### src/rtl/instr_fetch_queue.sv
// Instruction fetch stage: sequential PC generation, fixed 1-cycle-latency memory reads,
// and a DEPTH-entry {pc, instr} queue toward decode with branch/jump redirect flush.
module instr_fetch_queue #(
  parameter int                DBITS    = 32,
  parameter logic [DBITS-1:0]  START_PC = DBITS'(32'h40),
  parameter int                DEPTH    = 4,
  parameter int                PC_STEP  = 4,
  localparam int               CW       = $clog2(DEPTH + 1)
) (
  input  logic             clk,
  input  logic             res,
  input  logic             redirect,
  input  logic [DBITS-1:0] redirect_pc,
  output logic             imem_req,
  output logic [DBITS-1:0] imem_addr,
  input  logic [DBITS-1:0] imem_rdata,
  output logic             out_valid,
  input  logic             out_ready,
  output logic [DBITS-1:0] out_pc,
  output logic [DBITS-1:0] out_instr,
  output logic [CW-1:0]    count
);

  localparam int PW = $clog2(DEPTH);
  localparam int OW = CW + 1;

  // Handshake: decode takes the head entry on any rising edge where out_valid && out_ready;
  // out_valid never depends on out_ready, and out_pc/out_instr are held until taken.

  logic [DBITS-1:0] fetch_pc_q, fetch_pc_d;
  logic             inflight_q, inflight_d;
  logic [DBITS-1:0] inflight_pc_q, inflight_pc_d;
  logic [PW-1:0]    head_q, head_d;
  logic [PW-1:0]    tail_q, tail_d;
  logic [CW-1:0]    count_q, count_d;
  logic [DBITS-1:0] pc_mem_q    [DEPTH];
  logic [DBITS-1:0] instr_mem_q [DEPTH];

  logic          deq;
  logic          enq;
  logic [OW-1:0] occ;

  assign out_valid = ~res & ~redirect & (count_q != '0);
  assign deq       = out_valid & out_ready;
  assign enq       = inflight_q & ~redirect & ~res;

  // Slots already promised (queued + in flight) minus the one leaving this cycle;
  // issuing only below DEPTH means a returning read always finds a free slot.
  assign occ       = {1'b0, count_q} + OW'(inflight_q) - OW'(deq);
  assign imem_req  = ~res & ~redirect & (occ < OW'(DEPTH));
  assign imem_addr = fetch_pc_q;

  assign out_pc    = pc_mem_q[head_q];
  assign out_instr = instr_mem_q[head_q];
  assign count     = count_q;

  always_comb begin
    fetch_pc_d    = fetch_pc_q;
    inflight_d    = 1'b0;
    inflight_pc_d = inflight_pc_q;
    head_d        = head_q;
    tail_d        = tail_q;
    count_d       = count_q;
    if (res) begin
      fetch_pc_d = START_PC;
      head_d     = '0;
      tail_d     = '0;
      count_d    = '0;
    end else if (redirect) begin
      fetch_pc_d = redirect_pc;
      head_d     = '0;
      tail_d     = '0;
      count_d    = '0;
    end else begin
      if (imem_req) begin
        inflight_d    = 1'b1;
        inflight_pc_d = fetch_pc_q;
        fetch_pc_d    = fetch_pc_q + DBITS'(PC_STEP);
      end
      if (enq) tail_d = tail_q + PW'(1);
      if (deq) head_d = head_q + PW'(1);
      case ({enq, deq})
        2'b10:   count_d = count_q + CW'(1);
        2'b01:   count_d = count_q - CW'(1);
        default: count_d = count_q;
      endcase
    end
  end

  always_ff @(posedge clk) begin
    fetch_pc_q    <= fetch_pc_d;
    inflight_q    <= inflight_d;
    inflight_pc_q <= inflight_pc_d;
    head_q        <= head_d;
    tail_q        <= tail_d;
    count_q       <= count_d;
  end

  always_ff @(posedge clk) begin
    if (enq) begin
      pc_mem_q[tail_q]    <= inflight_pc_q;
      instr_mem_q[tail_q] <= imem_rdata;
    end
  end

  a_no_overflow: assert property (@(posedge clk) disable iff (res)
    (enq && !deq) |-> (count_q < CW'(DEPTH)));

endmodule

### config.mk
export PLATFORM = ihp-sg13g2
export DESIGN_NAME = instr_fetch_queue
export DESIGN_NICKNAME = d
export VERILOG_FILES = /design/src/rtl/instr_fetch_queue.sv
export SDC_FILE = /design/constraint.sdc
export NUM_CORES = 1
export LEC_CHECK = 0
export ABC_CLOCK_PERIOD_IN_PS = 1300
export BUFFER_PORTS_ARGS = -buffer_cell sg13g2_buf_4
export CAP_MARGIN = 20
export CORE_MARGIN = 25
export CORE_UTILIZATION = 50
export CTS_BUF_LIST = sg13g2_buf_2 sg13g2_buf_4 sg13g2_buf_8
export CTS_CLUSTER_SIZE = 7
export DETAILED_ROUTE_END_ITERATION = 10
export MAX_ROUTING_LAYER = Metal4
export PLACE_DENSITY = 0.74
export SETUP_SLACK_MARGIN = 0.4
export SLEW_MARGIN = 20
export SYNTH_ARGS = -nofsm -noshare
export SYNTH_HDL_FRONTEND = slang
export SYNTH_SLANG_ARGS = --single-unit
### constraint.sdc
create_clock -name clk -period 1.3 [get_ports clk]
set_clock_uncertainty 0.05 [all_clocks]
set_input_delay 0.065 -clock clk [delete_from_list [all_inputs] [get_ports clk]]
set_output_delay 0.065 -clock clk [all_outputs]
set_load 0.05 [all_outputs]
==> results.ini, run 1 <==
[power_and_ir_drop]
pwr-share-seq_pct=60.5
power_density_mw_per_mm2=624
pwr-share-comb_pct=15.5
p_sw_mw=4.79
p_leak_nw=1210
ir_drop_mv=9.99
intPower_mw=20.4
switching_share_pct=19.0
clockPowerShare_pct=23.9
power_mw=25.2

[route]
drc=0
routedWlPerCell_um=31.7
first_pass_iters=5
routed-via-count=10100
drtIter0Drc=548
drt-total-wl_mm=56.5
detail-route-antenna-nets=0
via_per_inst=5.64

[finish]
num_antenna_cells=0
postLayoutCoreUtil_pct=76.9
drive_gt1_share_pct=28.0
design_area_sq_mm=0.0404
area_delta_synth_final_pct=50.1
finish.net_count=1837
fillCellCount=1783
final_cells=1782

[synthesis]
syn_area_sq_mm=0.0269
ys.flop_type=dfrbpq_1
ys_seq_area_share_pct=60.1
ys_ff_latch=330
synth_area_per_cell_sq_um=27.6
synthCells=975
yosys.cell_types.count=32
yosysWarnings=1

[status]
outcome=finished, violations left
violations=negative setup slack

[worst_setup_path]
cp-startpoint=imem_addr[2]$_SDFFE_PP0P_
worstReg2RegStart=imem_addr[2]$_SDFFE_PP0P_
r2r_slack_ns=-0.08
path_class=reg -> reg
r2r_cells=8
cp.required_ns=1.42
crit_fanout=8
end_kind=flip-flop
cp.arrival_ns=1.50
crit_path_end=imem_addr[13]$_SDFFE_PP0P_
r2r-end=imem_addr[13]$_SDFFE_PP0P_
crit_path_start_kind=flip-flop

[worst_hold_path]
hp-class=in -> reg

[floorplan]
pin_count=169
start_util_pct=51.3
die_h_um=282
fp.dieW_um=282
core_area_sq_mm=0.0525
std_cell_rows=60
die-area_sq_mm=0.0795
taps=0

[timing]
setup_ws_ns=-0.0827
drv_fanout=0
period_share_pct=106
fmax_mhz=723
finalMaxSlewViolations=0
finalHoldViolations=0
rsz0062_at_grt=true
layout_min_cycle_time_ns=1.38
setup_viol=14
maxSlewHeadroom_pct=88.7
worst_slew_pin_slew_ns=0.282

[global_routing]
grt_overflow=0
grt_pass1_wl_mm=80.1
first_global_vias=10800
grt_max_degree=9
grt_usage_pct=11.8
antenna_found_initial=0

[place]
numPlacedInstances=1536
place_congestion=0.605
io_buffer_count=168
placed_area_sq_mm=0.0324
dp_hpwl_mm=38.2

[cts]
cts_made_buffers=57
cts.path.max_buffers=3
insertion_delay_ns=0.30
cts_root_buffer=buf_8
cts_sinks=330
cts_tree=built
path_clk_slew_ns=0.03
cts_max_level=3

[job]
max-cap-violations=0

==> timing repair <==
item                       4_1_cts  5_1_grt
gates resized for setup        254      191
hold buffers                    69        1
setup endpoints to repair      415      419
setup buffers                   50       54
hold endpoints to repair       164        1
pin swaps                       32       39
==> critical path, cell delays in order (launching register included) <==
cell      delay [ns]
dfrbpq_2        0.19
nand4_1         0.18
or2_2           0.22
buf_8           0.11
buf_8           0.08
buf_8           0.07
nor3_2          0.12
xnor2_1         0.14
a21oi_1         0.10
==> synth_stat cells, types with 3 or more instances <==
cell type  number  area (sq um)
buf_1          17           123
and2_1          3          27.2
nand2_1        18           131
and4_1          4          58.1
inv_1          12          65.3
dfrbpq_1      330         16200
mux4_1         64          2440
nand2b_1        4          36.3
o21ai_1        31           281
mux2_1        288          5230
nor4_1         16           174
nand4_1         7          76.2
buf_2          19           172
buf_4          35           508
xnor2_1        28           406
buf_8           5           118
nor2_1         21           152
nand3b_1        3          38.1
nand3_1         9          81.6
a221oi_1        3          43.5
nor2b_1         3          27.2
a21oi_1        29           263
xor2_1          4          58.1
nor3_1         12           109
==> sequential cells by signal, summed over array words and instances, names as in the netlist, named ones only <==
register / cells
tail_q: 2
imem_addr: 32
pc_mem_q: 128
inflight_pc_q: 32
instr_mem_q: 128
inflight_q: 1
count: 3
head_q: 2
==> cells by family after synthesis <==
kind of cell,after synthesis,share of synthesized area [%]
and+or+nand+nor,105,3.64
buffers and inverters,90,3.72
xor gates and xnor gates,32,1.73
AOI/OAI and AO/OA,65,2.27
muxes,352,28.5
other,1,0.0270
DFF,330,60.1
==> power by group through the flow <==
stage / Clock (mW) / Combinational (mW) / Sequential [mW]
finish: 6.03 / 3.91 / 15.2
global route: 6.46 / 4.13 / 15.3
CTS: 6.06 / 3.63 / 15.2
detailed placement: 0 / 3.10 / 15.3
global placement: 0 / 3.08 / 15.3
floorplan: 0 / 1.97 / 15.3
==> final cells by class <==
| type | instances | area [sq um] | area share [%] |
|---|---|---|---|
| Clock inverter | 2 | 16.3 | 0.0405 |
| Multi-Input combinational cell | 554 | 10000 | 24.8 |
| Inverter | 14 | 79.8 | 0.198 |
| Timing Repair Buffer | 482 | 10200 | 25.2 |
| Clock buffer | 70 | 1460 | 3.62 |
| Tie cell | 330 | 2400 | 5.93 |
| Sequential cell | 330 | 16200 | 40.2 |
==> layout by cell type, fill, tap and decap left out, types with 7 or more instances in the layout <==
master         count
nor2_1            14
inv_1             13
xnor2_1           28
nor3_2            10
nor2_2             8
buf_4            100
tiehi            330
o21ai_1           31
buf_1             56
dlygate4sd3_1     70
nor4_2            17
mux2_1           288
a21oi_1           28
mux4_1            64
dfrbpq_1         304
nand2_1           15
nand3_1            9
dfrbpq_2          26
buf_2             52
buf_8            196
nand4_1            7
buf_16            78
==> layer usage <==
metal	routed length [um]	vias to the layer above	GRT usage (%)
Metal5	0	-	-
Metal4	1630	0	0.265
Metal3	22900	204	13.1
Metal2	32000	4660	21.6
Metal1	-	5194	-
==> how the worst min path moves through the flow <==
stage | slack, ns | startpoint | depth (start not counted) | endpoint
after floorplan | 0.12 | redirect_pc[0] | 2 | imem_addr[0]$_SDFFE_PP0P_
after global placement | 0.17 | res | 2 | imem_addr[0]$_SDFFE_PP0P_
after detailed placement | 0.18 | res | 2 | imem_addr[1]$_SDFFE_PP0P_
after CTS | 0.002 | redirect | 4 | imem_addr[31]$_SDFFE_PP0P_
after global routing | 0.02 | res | 3 | imem_addr[2]$_SDFFE_PP0P_
final | 0.04 | res | 3 | imem_addr[2]$_SDFFE_PP0P_
==> through the flow <==
step	hold WS [ns]	setup slack (ns)	setup TNS [ns]
6_report	0.0364	-0.0827	-0.291
5_1_grt	0.0213	-0.130	-7.37
4_1_cts	0.00202	-0.0187	-0.0876
3_5_place_dp	0.177	0.0106	0
3_3_place_gp	0.169	0.0187	0
2_1_floorplan	0.121	-0.0106	-0.0371
(Power assumes the default switching activity.)
==> run 2, diff against run 1 <==
ABC_AREA = 1   (was unset)
CTS_CLUSTER_DIAMETER = 100   (was unset)
TNS_END_PERCENT = 1   (was unset)
==> results.ini, run 2 <==
[synthesis]
synth_common_cells=nand2_1 (456), dfrbpq_1 (330), o21ai_1 (300), a21oi_1 (162)  ; was dfrbpq_1 (330), mux2_1 (288), mux4_1 (64), buf_4 (35), o21ai_1 (31)
syn_area_sq_mm=0.0271  ; was 0.0269 sq mm
ys_seq_area_share_pct=59.6  ; was 60.1%
synth_most_common_cell=nand2_1  ; was dfrbpq_1
synthCells=1675  ; was 975
yosysWarnings=1  ; unchanged
synthTopCellsByArea=dfrbpq_1 (60%), nand2_1 (12%), o21ai_1 (10%), a21oi_1 (5.4%), a22oi_1 (3.6%)  ; was dfrbpq_1 (60%), mux2_1 (19%), mux4_1 (9.1%), buf_4 (1.9%), xnor2_1 (1.5%)
ys_ff_latch=330  ; unchanged
yosysTopAreaCell=dfrbpq_1  ; unchanged
yosys.cell_types.count=24  ; was 32
ys.flop_type=dfrbpq_1  ; unchanged
synth_area_per_cell_sq_um=16.2  ; was 27.6 sq um
synth_top_area_share_pct=59.6  ; was 60.1%

[power_and_ir_drop]
p_leak_nw=1260  ; was 1210 nW
power_density_mw_per_mm2=618  ; was 624 mW/mm^2
ir_drop_mv=12.2  ; was 9.99 mV
power_mw=23.4  ; was 25.2 mW

[worst_setup_path]
cp_slowest_cell=dfrbpq_2  ; was or2_2
crit_path_start_kind=flip-flop  ; unchanged
cpPeakStageDelay_ns=0.19  ; was 0.22 ns
crit_family=buffers and inverters  ; was simple AND/OR/NAND/NOR gates
cp.required_ns=1.41  ; was 1.42 ns
crit_fanout=3  ; was 8
end_kind=flip-flop  ; unchanged
cp.arrival_ns=2.30  ; was 1.50 ns
cp-startpoint=imem_addr[3]$_SDFFE_PP0P_  ; was imem_addr[2]$_SDFFE_PP0P_
path_class=reg -> reg  ; unchanged
worstReg2RegStart=imem_addr[3]$_SDFFE_PP0P_  ; was imem_addr[2]$_SDFFE_PP0P_
crit_buf_inv=18  ; was 3
path_common_cell=buf_1  ; was buf_8

[timing]
finalHoldViolations=0  ; unchanged
worst_slew_pin_slew_ns=0.247  ; was 0.282 ns
layout_min_cycle_time_ns=2.18  ; was 1.38 ns
setup_viol=40  ; was 14
drv_fanout=0  ; unchanged
setup_tns_ns=-13.45  ; was -0.291 ns
hold_ws_ns=0.0190  ; was 0.0364 ns
setup_ws_ns=-0.882  ; was -0.0827 ns
rsz0062_at_grt=true  ; unchanged
fmax_mhz=458  ; was 723 MHz
period_share_pct=168  ; was 106%
maxSlewHeadroom_pct=90.1  ; was 88.7%
finalMaxSlewViolations=0  ; unchanged

[cts]
cts_made_buffers=57  ; unchanged
cts_sinks=330  ; unchanged
cts_max_level=3  ; unchanged
insertion_delay_ns=0.30  ; about the same
cts_tree=built  ; unchanged
cts_root_buffer=buf_8  ; unchanged
cts.path.max_buffers=3  ; unchanged
path_clk_slew_ns=0.03  ; about the same

[place]
numPlacedInstances=2347  ; was 1536
dp_hpwl_mm=44.0  ; was 38.2 mm
io_buffer_count=168  ; unchanged
place_congestion=0.671  ; was 0.605

[finish]
final_common_cell=nand2_1  ; was tiehi
num_antenna_cells=0  ; unchanged
final_cells=2500  ; was 1782
area_delta_synth_final_pct=40.0  ; was 50.1%
final_cell_mix=nand2_1 (450), tiehi (330), dfrbpq_1 (322)  ; was tiehi (330), dfrbpq_1 (304), mux2_1 (288)
drive_gt1_share_pct=18.6  ; was 28.0%
finish.net_count=2564  ; was 1837
postLayoutCoreUtil_pct=70.8  ; was 76.9%
largest_registers=instr_mem_q x128, pc_mem_q x128  ; unchanged

[status]
violations=negative setup slack  ; unchanged
outcome=finished, violations left  ; unchanged

[global_routing]
grt_max_degree=9  ; unchanged
grt_usage_pct=12.8  ; was 11.8%
grt_overflow=0  ; unchanged
antenna_found_initial=0  ; unchanged
grt_pass1_wl_mm=91.1  ; was 80.1 mm
first_global_vias=13900  ; was 10800

[route]
routed-via-count=13600  ; was 10100
drt-total-wl_mm=58.0  ; was 56.5 mm
drtIter0Drc=684  ; was 548
drt-metal2-wl_mm=30.9  ; was 32.0 mm
routedWlPerCell_um=23.2  ; was 31.7 um
detail-route-antenna-nets=0  ; unchanged
highest_layer=Metal4  ; unchanged
wl_metal3_mm=25.3  ; was 22.9 mm
first_pass_iters=5  ; unchanged
via_per_inst=5.45  ; was 5.64
drc=0  ; unchanged
wl_metal4_mm=1.86  ; was 1.63 mm

[floorplan]
core_area_sq_mm=0.0536  ; was 0.0525 sq mm
pin_count=169  ; unchanged
fp.dieW_um=283  ; was 282 um
std_cell_rows=61  ; was 60
start_util_pct=50.6  ; was 51.3%
die-area_sq_mm=0.0800  ; was 0.0795 sq mm
taps=0  ; unchanged
die_h_um=283  ; was 282 um

[worst_hold_path]
min_from=imem_rdata[18]  ; was res
hp-class=in -> reg  ; unchanged

[job]
max-cap-violations=0  ; unchanged

run 2: cell families after synthesis:
group	synth area share, %
buf+inv	5.78
other cells	0.0268
compound gates	19.2
flops	59.6
simple gates	15.1
xor+xnor	0.268
run 2: power by group:
part | internal [mW] | switching [mW]
clock | 3.29 | 2.54
sequential | 14.5 | 0.209
combinational | 1.26 | 1.67
total | 19.0 | 4.41
run 2: cell type report:
type | instances | area, sq um
clock buffers | 61 | 1380
clock inverters | 2 | 16.3
fillers | 2448 | 15600
inverters | 121 | 677
multi-input cells | 1100 | 9460
flip-flops and latches | 330 | 16200
tie cells | 330 | 2400
repair buffers | 556 | 7830
run 2: path summary, 6_finish.rpt:
check | depth (start not counted) | slack (ns) | endpoint
worst max-delay path | 25 | -0.88 | imem_addr[8]$_SDFFE_PP0P_
worst min-delay path | 3 | 0.02 | instr_mem_q[3][18]$_DFFE_PP_
worst max register to register | 25 | -0.88 | imem_addr[8]$_SDFFE_PP0P_
worst min register to register | 2 | 0.24 | pc_mem_q[2][12]$_DFFE_PP_
run 2: metal layers:
metal	global-route usage, %	vias up
Metal3	14.9	325
Metal4	0.0584	0
Metal1	-	7200
Metal2	23.0	6096
Metal5	-	-
run 2: what timing repair did:
action | 4_1_cts | 5_1_grt
pin swaps | 25 | 49
hold buffers | 63 | 0
setup endpoints to repair | 397 | 412
hold endpoints to repair | 155 | 0
setup buffers | 22 | 5
resized for setup | 146 | 54
run 2: tightest hold or removal path: cells and delay by family:
family                 cells  cell delay (ns)
AO/OA/AOI/OAI              1             0.09
buffers and inverters      2             0.17
run 2: through the flow:
step           instance area (sq um)  setup WS, ns
2_1_floorplan                  29500         -1.03
3_3_place_gp                   34200        -0.752
6_report                       37900        -0.882
4_1_cts                        37600        -0.768
3_5_place_dp                   34200        -0.824
5_1_grt                        37900         -1.00
==> run 3, diff against run 2 <==
ABC_CLOCK_PERIOD_IN_PS = 1800   (was 1300)
PLACE_DENSITY = 0.77   (was 0.74)
clock period = 1.8 ns   (was 1.3 ns; I/O delays follow)
==> results.ini, run 3 (synthesis results as in run 2) <==
[status]
outcome=finished, violations left  ; unchanged
violations=negative setup slack  ; unchanged

[worst_setup_path]
crit_path_start_kind=flip-flop  ; unchanged
end_kind=flip-flop  ; unchanged
crit_fanout=5  ; was 3
r2r-end=imem_addr[28]$_SDFFE_PP0P_  ; was imem_addr[8]$_SDFFE_PP0P_
cp.required_ns=1.91  ; was 1.41 ns
path_class=reg -> reg  ; unchanged
cp.arrival_ns=2.25  ; was 2.30 ns
r2r_cells=16  ; was 25
worstReg2RegStart=imem_addr[4]$_SDFFE_PP0P_  ; was imem_addr[3]$_SDFFE_PP0P_
r2r_slack_ns=-0.34  ; was -0.88 ns

[finish]
num_antenna_cells=0  ; unchanged
final_cells=2419  ; was 2500
final_cell_mix=nand2_1 (370), tiehi (330), dfrbpq_1 (322)  ; was nand2_1 (450), tiehi (330), dfrbpq_1 (322)
final_common_cell=nand2_1  ; unchanged
fillCellCount=2195  ; was 2448
design_area_sq_mm=0.0387  ; was 0.0379 sq mm
multi_input_comb_area_sq_mm=0.0101  ; was 0.00946 sq mm
finish.net_count=2477  ; was 2564
area_delta_synth_final_pct=42.9  ; was 40.0%
regArea_sq_mm=0.0162  ; unchanged
largest_registers=instr_mem_q x128, pc_mem_q x128  ; unchanged
drive_gt1_share_pct=23.0  ; was 18.6%

[timing]
layout_min_cycle_time_ns=2.14  ; was 2.18 ns
setup_ws_ns=-0.338  ; was -0.882 ns
finalHoldViolations=0  ; unchanged
rsz0062_at_grt=true  ; unchanged
fmax_mhz=468  ; was 458 MHz
finalMaxSlewViolations=0  ; unchanged
worst_slew_pin_slew_ns=0.239  ; was 0.247 ns
drv_fanout=0  ; unchanged
period_share_pct=119  ; was 168%
maxSlewHeadroom_pct=90.5  ; was 90.1%
setup_viol=10  ; was 40

[floorplan]
start_util_pct=50.6  ; unchanged
core_area_sq_mm=0.0536  ; unchanged
std_cell_rows=61  ; unchanged
pin_count=169  ; unchanged
die_h_um=283  ; unchanged
die-area_sq_mm=0.0800  ; unchanged
fp.dieW_um=283  ; unchanged
taps=0  ; unchanged

[cts]
insertion_delay_ns=0.29  ; was 0.30 ns
cts_sinks=330  ; unchanged
cts_max_level=3  ; unchanged
cts_tree=built  ; unchanged
cts.path.max_buffers=3  ; unchanged
path_clk_slew_ns=0.03  ; about the same
cts_root_buffer=buf_8  ; unchanged
cts_made_buffers=57  ; unchanged

[place]
dp_hpwl_mm=42.8  ; was 44.0 mm
io_buffer_count=168  ; unchanged
place_congestion=0.677  ; was 0.671
numPlacedInstances=2284  ; was 2347
placed_area_sq_mm=0.0329  ; was 0.0342 sq mm

[worst_hold_path]
hold-path-endpoint=imem_addr[27]$_SDFFE_PP0P_  ; was instr_mem_q[3][18]$_DFFE_PP_
min_from=redirect_pc[27]  ; was imem_rdata[18]
min_path_cells=3  ; unchanged
hp-class=in -> reg  ; unchanged

[power_and_ir_drop]
clockPowerShare_pct=25.2  ; was 24.9%
intPower_mw=13.8  ; was 19.0 mW
p_sw_mw=3.29  ; was 4.41 mW
p_leak_nw=1280  ; was 1260 nW
pwr-share-seq_pct=62.0  ; was 62.6%
ir_drop_mv=9.33  ; was 12.2 mV
switching_share_pct=19.2  ; was 18.8%
pwr-share-comb_pct=12.7  ; was 12.5%
power_density_mw_per_mm2=442  ; was 618 mW/mm^2

[route]
routedWlPerCell_um=25.2  ; was 23.2 um
detail-route-antenna-nets=0  ; unchanged
first_pass_iters=5  ; unchanged
drc=0  ; unchanged
drt-total-wl_mm=61.0  ; was 58.0 mm
wl_metal3_mm=26.1  ; was 25.3 mm
routed-via-count=13700  ; was 13600
drt-metal2-wl_mm=32.3  ; was 30.9 mm
drtIter0Drc=789  ; was 684
via_per_inst=5.66  ; was 5.45
wl_metal4_mm=2.52  ; was 1.86 mm

[global_routing]
grt_pass1_wl_mm=90.3  ; was 91.1 mm
grt_max_degree=9  ; unchanged
antenna_found_initial=0  ; unchanged
grt_usage_pct=12.7  ; was 12.8%
grt_overflow=0  ; unchanged
first_global_vias=13600  ; was 13900

[job]
max-cap-violations=0  ; unchanged

==> run 3: critical path: stages, from the launching register on <==
cell      delay [ns]
dfrbpq_2        0.20
inv_4           0.03
nor3_2          0.10
nand4_1         0.16
nor3_2          0.11
nand4_1         0.10
buf_2           0.11
nor3_2          0.08
nand4_1         0.16
nor3_2          0.10
nand4_1         0.16
nor3_2          0.18
buf_1           0.12
nand3_1         0.10
nand2_1         0.07
nand3_1         0.09
a21oi_1         0.08
==> run 3: per-stage QoR <==
| step | hold slack (ns) | worst slack (ns) | util (%) | power, mW | TNS [ns] |
|---|---|---|---|---|---|
| floorplan | 0.179 | -0.528 | - | 11.7 | -15.12 |
| global placement | 0.190 | -0.260 | 61.4 | 12.4 | -1.76 |
| detailed placement | 0.190 | -0.340 | 61.4 | 12.4 | -2.27 |
| CTS | 0.000373 | -0.294 | 68.9 | 17.0 | -1.91 |
| global route | 0.00954 | -0.534 | 72.3 | 17.6 | -4.08 |
| finish | 0.0427 | -0.338 | 72.3 | 17.1 | -2.21 |
==> run 3: power groups by stage <==
stage	clock (mW)	sequential, mW	combinational, mW
6_report	4.32	10.6	2.18
5_1_grt	4.63	10.7	2.33
2_1_floorplan	0	10.7	0.979
4_1_cts	4.35	10.6	1.99
3_3_place_gp	0	10.7	1.69
3_5_place_dp	0	10.7	1.72
==> run 3: cell type report <==
type                       count  area share (%)
clock buffer                  67            3.70
clock inverter                 2          0.0422
inverter                     121            1.80
multi-input combinational   1100            26.1
sequential                   330            41.8
tie                          330            6.18
timing repair buffer         469            20.4
==> run 3: what timing repair did <==
action | in CTS | in global routing
endpoints found under the setup margin | 200 | 180
endpoints found under the hold margin | 143 | 0
setup buffers | 5 | 1
resized for setup | 238 | 257
pin swaps | 37 | 93
hold buffers | 60 | 0
==> run 3: metal layers <==
layer	share of wire, %	vias to the layer above	GRT usage, %
Metal1	-	7032	-
Metal2	53	6286	22.9
Metal3	43	383	14.6
Metal4	4.1	0	0.138
Metal5	0	-	-
==> run 3: how the worst max path moves through the flow <==
stage	depth (start not counted)	slack (ns)	to	startpoint
after global routing	16	-0.53	imem_addr[28]$_SDFFE_PP0P_	imem_addr[3]$_SDFFE_PP0P_
after detailed placement	16	-0.34	imem_addr[27]$_SDFFE_PP0P_	imem_addr[4]$_SDFFE_PP0P_
after global placement	16	-0.26	imem_addr[27]$_SDFFE_PP0P_	imem_addr[4]$_SDFFE_PP0P_
after floorplan	15	-0.53	imem_addr[31]$_SDFFE_PP0P_	imem_addr[4]$_SDFFE_PP0P_
after CTS	16	-0.29	imem_addr[28]$_SDFFE_PP0P_	imem_addr[3]$_SDFFE_PP0P_
final	16	-0.34	imem_addr[28]$_SDFFE_PP0P_	imem_addr[4]$_SDFFE_PP0P_
